--- src/rtl/des_sbox_engine.sv ---
// Iterative DES S-box substitution: eight 6->4 lookups on a 48-bit word, LANES per clock,
// producing the 32-bit pre-P-permutation result behind valid/ready handshakes.
module des_sbox_engine #(
    parameter int LANES    = 2,
    parameter bit OUT_HOLD = 1'b1
) (
    input  logic        clk,
    input  logic        rst_n,
    input  logic        in_valid,
    output logic        in_ready,
    input  logic [47:0] in_data,
    output logic        out_valid,
    input  logic        out_ready,
    output logic [31:0] out_data,
    output logic        busy
);

    localparam int PASSES = 8 / LANES;
    localparam int CW     = (PASSES > 1) ? $clog2(PASSES) : 1;

    localparam logic [1:0] S_IDLE = 2'd0;
    localparam logic [1:0] S_SUB  = 2'd1;
    localparam logic [1:0] S_DONE = 2'd2;

    if (!(LANES == 1 || LANES == 2 || LANES == 4 || LANES == 8)) begin : g_bad_lanes
        $error("des_sbox_engine: LANES must be 1, 2, 4 or 8");
    end

    // S1..S8 from MSB down; within a box, entry (row*16+col) is nibble number row*16+col from the left.
    localparam logic [2047:0] SBOX_ROM = {
        256'hE4D12FB83A6C5907_0F74E2D1A6CB9538_41E8D62BFC973A50_FC8249175B3EA06D,
        256'hF18E6B34972DC05A_3D47F28EC01A69B5_0E7BA4D158C6932F_D8A13F42B67C05E9,
        256'hA09E63F51DC7B428_D709346A285ECBF1_D6498F30B12C5AE7_1AD069874FE3B52C,
        256'h7DE3069A1285BC4F_D8B56F03472C1AE9_A690CB7DF13E5284_3F06A1D8945BC72E,
        256'h2C417AB6853FD0E9_EB2C47D150FA3986_421BAD78F9C5630E_B8C71E2D6F09A453,
        256'hC1AF92680D34E75B_AF427C9561DE0B38_9EF528C3704A1DB6_432C95FABE17608D,
        256'h4B2EF08D3C975A61_D0B7491AE35C2F86_14BDC37EAF680592_6BD814A7950FE23C,
        256'hD2846FB1A93E50C7_1FD8A374C56B0E92_7B419CE206ADF358_21E74A8DFC90356B
    };

    function automatic logic [3:0] sbox_lookup(input int s, input logic [5:0] b);
        int idx;
        idx = int'({b[5], b[0], b[4:1]});
        return SBOX_ROM[2047 - s*256 - idx*4 -: 4];
    endfunction

    logic [1:0]    state_q, state_d;
    logic [47:0]   hold_q, hold_d;
    logic [CW-1:0] cnt_q, cnt_d;
    logic [31:0]   res_q, res_d;
    logic          rdy_q;

    assign in_ready  = rdy_q && (state_q == S_IDLE);
    assign out_valid = (state_q == S_DONE);
    assign busy      = (state_q == S_SUB) || (state_q == S_DONE);
    assign out_data  = res_q;

    always_comb begin
        state_d = state_q;
        hold_d  = hold_q;
        cnt_d   = cnt_q;
        res_d   = res_q;
        case (state_q)
            S_IDLE: begin
                if (in_valid && in_ready) begin
                    hold_d  = in_data;
                    cnt_d   = '0;
                    state_d = S_SUB;
                end
            end
            S_SUB: begin
                for (int i = 0; i < LANES; i++) begin
                    int sidx;
                    sidx = int'(cnt_q) * LANES + i;
                    res_d[31 - 4*sidx -: 4] = sbox_lookup(sidx, hold_q[47 - 6*sidx -: 6]);
                end
                // Counter parks on the last pass rather than wrapping.
                if (cnt_q == CW'(PASSES - 1)) begin
                    state_d = S_DONE;
                end else begin
                    cnt_d = cnt_q + 1'b1;
                end
            end
            S_DONE: begin
                if (out_ready) begin
                    state_d = S_IDLE;
                    if (!OUT_HOLD) begin
                        res_d = '0;
                    end
                end
            end
            default: state_d = S_IDLE;
        endcase
    end

    always_ff @(posedge clk or negedge rst_n) begin
        if (!rst_n) begin
            state_q <= S_IDLE;
            hold_q  <= '0;
            cnt_q   <= '0;
            res_q   <= '0;
            rdy_q   <= 1'b0;
        end else begin
            state_q <= state_d;
            hold_q  <= hold_d;
            cnt_q   <= cnt_d;
            res_q   <= res_d;
            rdy_q   <= 1'b1;
        end
    end

endmodule

--- config.mk ---
export PLATFORM = asap7
export DESIGN_NAME = des_sbox_engine
export DESIGN_NICKNAME = d
export VERILOG_FILES = /design/src/rtl/des_sbox_engine.sv
export SDC_FILE = /design/constraint.sdc
export NUM_CORES = 1
export LEC_CHECK = 0
export BUFFER_PORTS_ARGS = -buffer_cell BUFx2_ASAP7_75t_R
export CORE_MARGIN = 0.5
export CORE_UTILIZATION = 60
export CORNER = BC
export DETAILED_ROUTE_END_ITERATION = 8
export PLACE_DENSITY_LB_ADDON = 0.25
export SETUP_SLACK_MARGIN = 30.0
export SYNTH_ARGS = -nofsm -noshare
export SYNTH_HDL_FRONTEND = slang
export SYNTH_SLANG_ARGS = --single-unit
--- constraint.sdc ---
# times in ps, capacitances in fF
create_clock -name clk -period 360 [get_ports clk]
set_clock_uncertainty 10 [all_clocks]
set_input_delay 72 -clock clk [delete_from_list [all_inputs] [get_ports clk]]
set_output_delay 72 -clock clk [all_outputs]
set_load 2 [all_outputs]
==> results.yml, run 1 <==
floorplan:
  die_w_um: 16.0
  rows: 55
  core_area_um2: 221
  die_y_um: 16.0
  fp.dieArea_um2: 255
  pin_count: 87
  initial_utilization_pct: 60.6
drt:
  first_iter_violations: 399
  drc: 0
  vias: 11100
  ant_nets: 0
  wire_per_inst_um: 2.54
  drt_first_pass_iters: 4
  viasPerCell: 8.90
  wl_um: 3180
setup_path:
  critPathKind: "reg2reg"
  path_max_fanout: 42
  end_kind: "register"
  crit_arrival_ps: 360
  cp_common_cell: "AND2x2"
  cp.required_ps: 386
  cp_cell_sequence: "BUFx6f -> AND2x2 -> AO211x2 -> AND2x2 -> NAND2x1 -> OA222x2 -> OA211x2 -> OA31x2"
  max_stage_delay_ps: 55
  startpoint_type: "register"
  crit_family: "simple AND/OR/NAND/NOR gates"
  critPathBufInv: 1
  cpMaxStageDelayCell: "DFFASRHQNx1"
place:
  portBuffers: 86
  dp_hpwl_um: 2240
  post_dp_cell_area_um2: 141
  pre_cts_ws_ps: 37.2
  dp_cells: 1237
  globalplace.congestion: 0.612
yosys:
  synth.most_common_cell: "AO21x1"
  ys_seq_area_share_pct: 24.0
  syn_inst: 1046
  synth_top_area_share_pct: 24.0
  syn-cell-area_um2: 134
  ys_warn_count: 1
  synthTopCellsByCount: "AO21x1, OA211x2, BUFx2, DFFASRHQNx1, NOR2x1"
  synth_area_leader_cell: "DFFASRHQNx1"
  syn_avg_cell_area_um2: 0.128
  synthArstFlopShare_pct: 100
  ys.flop_type: "DFFASRHQNx1"
  ys_ff_latch: 85
  ys_types: 40
  yosys-top-cells-area: "DFFASRHQNx1, AO21x1, OA211x2"
timing:
  setup_violations: 0
  rsz0062_at_grt: "no"
  min_period_ps: 334
  hold_viol: 0
  worst_slack_ps: 26.3
  max_freq_ghz: 3.00
  relSlewSlack_pct: 52.3
  fin_crit_sh_pct: 92.7
  tns_ps: 0
  worstMarginPinSlew_ps: 153
  slew_violations: 0
global_route:
  grt-ovfl-total: 0
  grt_pass1_vias: 9306
  grt_max_degree: 86
  grt.total_usage_pct: 15.2
  grt_pass1_wl_um: 4940
finish:
  drive_gt1_share_pct: 36.7
  area_growth_pct: 6.31
  fillers: 1225
  antenna_cells: 0
  finalNonFillerCells: 1252
  postLayoutCellArea_um2: 143
  final_nets: 1190
clocking:
  numCtsBuffers: 9
  insertion_delay_ps: 50
  cts_setup_buffers: 0
  cts_hold_buffers: 0
  max-clock-path-buffers: 2
  cts_sinks: 85
  htree_levels: 3
  clk_pin_slew_ps: 24
  root_buffer: "BUFx4"
  cts-resized-gates: 0
  cts_tree: "built"
flow_run:
  maxCapViolations: 0
worst_hold_path:
  holdCritPathClass: "in2reg"
outcome:
  outcome: "completed"
==> kinds of logic after synthesis <==
family	count (synthesis)	synth area share, %
AOI/OAI and AO/OA	472	44.8
and+or+nand+nor	308	20.5
buffers and inverters	159	8.35
DFF	85	24.0
xor gates and xnor gates	13	1.55
adders and majority gates	8	0.782
other	1	0.0326
==> per-layer routing <==
layer	global-route usage (%)	vias up	wire length [um]
M5	2.13	0	34
M4	4.30	65	526
M7	0	-	0
M1	-	4034	-
M6	0	0	0
M3	27.7	1094	1460
M2	40.6	5946	1160
==> final timing paths <==
path                       slack (ps)           end  cells past startpoint    startpoint
max in group asynchronous         263  out_data[28]                      2         rst_n
setup / recovery                   26  out_data[14]                      8      cnt_q[1]
hold / removal                     21     hold_q[3]                      2    in_data[3]
hold reg to reg                    29  out_data[11]                      1  out_data[11]
min in group asynchronous          28    hold_q[27]                      2         rst_n
setup reg to reg                   26  out_data[14]                      8      cnt_q[1]
==> registers in the layout, indices dropped and copies added, names as in the netlist <==
signal / flops
hold_q: 48
out_data: 32
cnt_q: 2
state_q: 2
rdy_q: 1
==> through the flow <==
step	util, %	hold WS (ps)
final	64.5	21.1
after global routing	64.5	18.6
after CTS	64.4	20.4
after detailed placement	63.6	29.5
after global placement	63.6	28.7
after floorplan	-	27.2
==> layout by cell type (no fill, tap or decap), drive strengths merged, types with 8 or more instances in the layout <==
| cell | n |
|---|---|
| AO21 | 116 |
| OA211 | 86 |
| AND4 | 11 |
| XNOR2 | 13 |
| BUF | 118 |
| OR2 | 17 |
| INV | 51 |
| AO22 | 15 |
| OA21 | 49 |
| TIEHI | 86 |
| AND2 | 70 |
| OA31 | 8 |
| NAND2 | 52 |
| AO221 | 39 |
| AOI22 | 18 |
| OR3 | 37 |
| MAJ | 8 |
| NOR2 | 74 |
| AOI221 | 9 |
| OAI21 | 26 |
| AO211 | 22 |
| AOI21 | 14 |
| AOI211 | 33 |
| AO32 | 18 |
| DFFASRHQN | 85 |
| AND3 | 26 |
| OR4 | 21 |
==> final cells by class <==
type	count	area (um2)	share of cell area [%]
Tap cell	110	3.21	2.25
Tie cell	86	3.76	2.64
Inverter	46	2.08	1.46
Multi-Input combinational cell	801	90.9	63.7
Timing Repair Buffer	109	8.81	6.17
Clock inverter	6	0.773	0.542
Clock buffer	9	0.919	0.644
Sequential cell	85	32.2	22.6
Power of run 1 is not shown: default switching activity piles up to over one toggle a cycle in this logic, so the estimate is an artifact.
==> run 2, diff against run 1 <==
Clock period 360 ps to 319 ps, I/O delays scaled along.
==> run 2 against run 1 <==
Setup slack improved by 5.6 ps; first-iteration DRC count grew 32%; fmax is 16% higher; critical endpoint is now out_data[4]; via count rose by 11%; die area stayed put; sequential share of layout area fell by 2.1 points; largest cell class unchanged; register-to-register slack better by 6 ps.
==> results.yml, run 2 (synthesis results as in run 1) <==
outcome:
  outcome: "completed"
timing:
  hold_viol: 0
  slew_violations: 0
  tns_ps: 0
  worstMarginPinSlew_ps: 142
  max_freq_ghz: 3.48
  rsz0062_at_grt: "yes"
  min_period_ps: 287
  setup_violations: 0
  fin_crit_sh_pct: 90.0
  relSlewSlack_pct: 55.5
global_route:
  grt_pass1_wl_um: 5150
  grt-ovfl-total: 0
  grt.total_usage_pct: 16.0
  grt_pass1_vias: 9850
  grt_max_degree: 39
setup_path:
  cpMaxStageDelayCell: "DFFASRHQNx1"
  crit_arrival_ps: 314
  startpoint: "cnt_q[1]"
  critPathKind: "reg2reg"
  end_kind: "register"
  cp.required_ps: 346
  startpoint_type: "register"
  cp_cell_sequence: "BUFx6f -> BUFx6f -> AND2x4 -> AOI211x1 -> OA211x2 -> BUFx3 -> NOR2x1 -> OR4x1 -> OA211x2 -> AOI221x1"
  path_max_fanout: 9
  r2r-start: "cnt_q[1]"
  max_stage_delay_ps: 45
flow_run:
  maxCapViolations: 0
finish:
  antenna_cells: 0
  fillers: 1139
  final_nets: 1302
  drive_gt1_share_pct: 43.3
  regArea_um2: 32.2
  multi_input_area_um2: 94.1
  final_core_util_pct: 71.0
  finalNonFillerCells: 1365
  final_common_cell: "AO21x1"
  top_register: "hold_q"
  largest_register_ffs: 48
  area_growth_pct: 17.0
  final_cell_mix: "AO21x1, OA211x2, BUFx2"
clocking:
  insertion_delay_ps: 51
  root_buffer: "BUFx4"
  cts_sinks: 85
  htree_levels: 3
  cts_tree: "built"
  cts_hold_buffers: 0
  clk_pin_slew_ps: 24
  max-clock-path-buffers: 2
  numCtsBuffers: 9
floorplan:
  initial_utilization_pct: 60.6
  core_area_um2: 221
  rows: 55
  die_y_um: 16.0
  die_w_um: 16.0
  fp.dieArea_um2: 255
  pin_count: 87
drt:
  drc: 0
  wl_um: 3710
  viasPerCell: 9.03
  ant_nets: 0
  drt_first_pass_iters: 4
  vias: 12300
  wire_per_inst_um: 2.71
  first_iter_violations: 528
worst_hold_path:
  holdCritPathClass: "in2async"
place:
  globalplace.congestion: 0.619
  dp_hpwl_um: 2360
  portBuffers: 86
  dp_cells: 1261
[run 2: changes by cell type in the layout (fill, tap and decap cells not counted), sizes merged]
cell   delta
BUF     +103
INV       -1
AO211     +9
OA211     +2
[run 2: what timing repair did]
action,CTS,global route
resized for setup,14,39
pin swaps,7,27
endpoints found under the setup margin,32,32
hold endpoints to repair,0,0
cloned,3,16
setup buffers,20,49
[run 2: metrics by stage]
step | worst slack [ps] | hold slack [ps] | instance area [um2]
final | 31.9 | 11.1 | 157
after global routing | 24.9 | 9.76 | 157
after CTS | 29.5 | 12.2 | 148
after detailed placement | 16.6 | 28.9 | 143
after global placement | 19.2 | 28.7 | 143
after floorplan | 31.6 | 27.2 | 138
[run 2: path summary, 6_finish.rpt]
kind                                end  slack (ps)  depth (start not counted)
max in group asynchronous     hold_q[9]         221                          2
hold reg to reg            out_data[11]          29                          1
min in group clk             hold_q[15]          12                          2
hold / removal                hold_q[2]          11                          1
setup / recovery            out_data[4]          32                         10
setup reg to reg            out_data[4]          32                         10
[run 2: area by class of cell]
class	instances	area share [%]
clock inverter	5	0.455
clock buffer	11	0.743
tap	110	2.04
multi-input combinational	812	59.9
tie	86	2.40
timing repair buffer	210	12.6
inverter	46	1.37
sequential	85	20.5
[run 2: per-layer routing]
metal | up-vias | track usage [%] | wire [um]
M1 | 4292 | - | -
M2 | 6478 | 40.7 | 1230
M3 | 1435 | 29.5 | 1720
M4 | 119 | 6.03 | 672
M5 | 2 | 2.65 | 80
M6 | 0 | 0 | 4
M7 | - | 0 | 0
[run 2: critical path: cells and delay by family, from the launching register on]
family / cells / cell delay [ps]
buffers and inverters: 3 / 54
AO/OA/AOI/OAI: 4 / 112
AND/OR/NAND/NOR: 3 / 49
flip-flops: 1 / 45
Power of run 2 is left out for the same reason.
==> run 3, diff against run 2 <==
Settings changed: ABC_AREA set to 1, SETUP_SLACK_MARGIN 30.0 to not set.
==> run 3 against run 2 <==
The run now ends with negative setup slack unresolved; die area down 15%; design area down 17%; setup slack worse by 33 ps; synthesized area down 16%; sequential share of layout area up 4.3 points; routed wire length down 32%; synthesized cell count down 9.0%; first-iteration DRC count down 55%; sequential cell count unchanged; global-route usage down 1.5 points; cell count down 8.7%; critical path type unchanged; highest routed layer is now M5.
==> results.yml, run 3 <==
outcome:
  outcome: "complete, but fails checks"
  violations: "negative setup slack"
setup_path:
  crit_arrival_ps: 347
  startpoint_type: "register"
  cp_cell_sequence: "BUFx6f -> INVx4 -> NOR2x2 -> BUFx3 -> AOI22x1 -> NAND2x1 -> BUFx4 -> AOI21x1 -> NOR2x1 -> OAI21x1 -> NOR2x1 -> OAI21x1"
  path_max_fanout: 28
  cp.required_ps: 346
  critPathKind: "reg2reg"
  max_stage_delay_ps: 44
  crit_family: "buffers and inverters"
  end_kind: "register"
  critPathBufInv: 4
  cpMaxStageDelayCell: "DFFASRHQNx1"
floorplan:
  die_y_um: 14.7
  pin_count: 87
  core_area_um2: 184
  initial_utilization_pct: 61.2
  die_w_um: 14.7
  rows: 50
  fp.dieArea_um2: 217
finish:
  fillers: 1042
  top_register: "hold_q"
  final_cell_mix: "AOI21x1, OAI21x1, AO21x1"
  antenna_cells: 0
  final_common_cell: "AOI21x1"
  largest_register_ffs: 48
  finalNonFillerCells: 1246
  area_growth_pct: 14.9
  final_nets: 1193
  drive_gt1_share_pct: 21.6
  final_core_util_pct: 70.3
timing:
  min_period_ps: 320
  max_freq_ghz: 3.13
  slew_violations: 0
  setup_violations: 2
  worst_slack_ps: -0.790
  hold_viol: 0
  relSlewSlack_pct: 59.4
  worstMarginPinSlew_ps: 130
  fin_crit_sh_pct: 100
  hold_ws_ps: 13.2
  rsz0062_at_grt: "yes"
global_route:
  grt_max_degree: 48
  grt-ovfl-total: 0
  grt.total_usage_pct: 14.5
  grt_pass1_vias: 7969
  grt_pass1_wl_um: 3990
clocking:
  cts_tree: "built"
  clk_pin_slew_ps: 23
  max-clock-path-buffers: 2
  htree_levels: 3
  numCtsBuffers: 9
  cts_sinks: 85
  root_buffer: "BUFx4"
  insertion_delay_ps: 50
yosys:
  synth_top_area_share_pct: 28.5
  ys.flop_type: "DFFASRHQNx1"
  ys_warn_count: 1
  synth.most_common_cell: "AOI21x1"
  yosys-top-cells-area: "DFFASRHQNx1, AOI21x1, OAI21x1"
  syn_avg_cell_area_um2: 0.119
  synthTopCellsByCount: "AOI21x1, NAND2x1, OAI21x1"
  ys_types: 34
  syn-cell-area_um2: 113
  syn_inst: 952
  synthArstFlopShare_pct: 100
  synth_area_leader_cell: "DFFASRHQNx1"
  ys_seq_area_share_pct: 28.5
  ys_ff_latch: 85
drt:
  drc: 0
  m2Wirelength_um: 930
  wl_m3_um: 1220
  top_layer_used: "M5"
  first_iter_violations: 235
  wl_um: 2500
  wire_per_inst_um: 2.01
  dr_wl_m4_um: 326
  viasPerCell: 7.18
  vias: 8948
  drt_first_pass_iters: 4
  ant_nets: 0
place:
  dp_cells: 1205
  portBuffers: 86
  globalplace.congestion: 0.584
  dp_hpwl_um: 1900
flow_run:
  maxCapViolations: 0
worst_hold_path:
  holdCritPathClass: "in2reg"
[run 3: changes by cell type after synthesis, sizes merged, moves of 36 or more]
| cell | delta |
|---|---|
| AOI21 | +105 |
| OA211 | -86 |
| OAI21 | +85 |
| INV | +74 |
| NAND2 | +68 |
| BUF | -59 |
| AND2 | -47 |
| NOR2 | +43 |
| AO221 | -39 |
| OR3 | -36 |
[run 3: worst paths after layout]
kind	startpoint	to	slack, ps	cells past startpoint
min in group asynchronous	rst_n	hold_q[40]	16	1
max in group asynchronous	rst_n	out_data[23]	206	2
min	in_data[42]	hold_q[42]	13	2
min reg2reg	out_data[18]	out_data[18]	37	2
max	cnt_q[1]	out_data[18]	-0.8	12
max reg2reg	cnt_q[1]	out_data[18]	-0.8	12
[run 3: final cells by class]
| class | instances | area, um2 | area share [%] |
|---|---|---|---|
| timing repair buffer | 147 | 12.4 | 9.57 |
| clock buffer | 11 | 1.33 | 1.02 |
| tap | 100 | 2.92 | 2.25 |
| tie | 86 | 3.76 | 2.90 |
| inverter | 120 | 5.50 | 4.24 |
| sequential | 85 | 32.2 | 24.8 |
| multi-input combinational | 692 | 70.9 | 54.7 |
| clock inverter | 5 | 0.685 | 0.528 |
[run 3: logic make-up after synthesis]
| logic type | Yosys count | share of synthesized area [%] |
|---|---|---|
| DFF | 85 | 28.5 |
| other | 1 | 0.0387 |
| buffers and inverters | 174 | 8.82 |
| and+or+nand+nor | 313 | 25.9 |
| xor gates and xnor gates | 5 | 0.710 |
| AOI/OAI and AO/OA | 374 | 36.0 |
[run 3: per-stage QoR]
stage	instance area, um2	worst slack, ps	setup TNS [ps]
floorplan	117	28.9	0
global placement	125	1.35	0
detailed placement	125	-1.82	-2.50
CTS	128	1.19	0
global route	130	-4.74	-14.9
finish	130	-0.790	-1.08
[run 3: repair_timing]
action                                 in CTS  in global routing
endpoints found under the hold margin       0                  0
setup buffers                               6                 19
hold buffers                                0                  0
setup endpoints to repair                   5                 27
gates resized for setup                     1                  8
pin swaps                                   2                  6
[run 3: metal layers]
metal  global-route usage, %  up-vias
M2                      37.6     4797
M4                      3.28       36
M1                         -     3417
M3                      28.5      698
M5                      1.64        0
M6                         0        0
M7                         0        -
Power of run 3 is left out for the same reason.
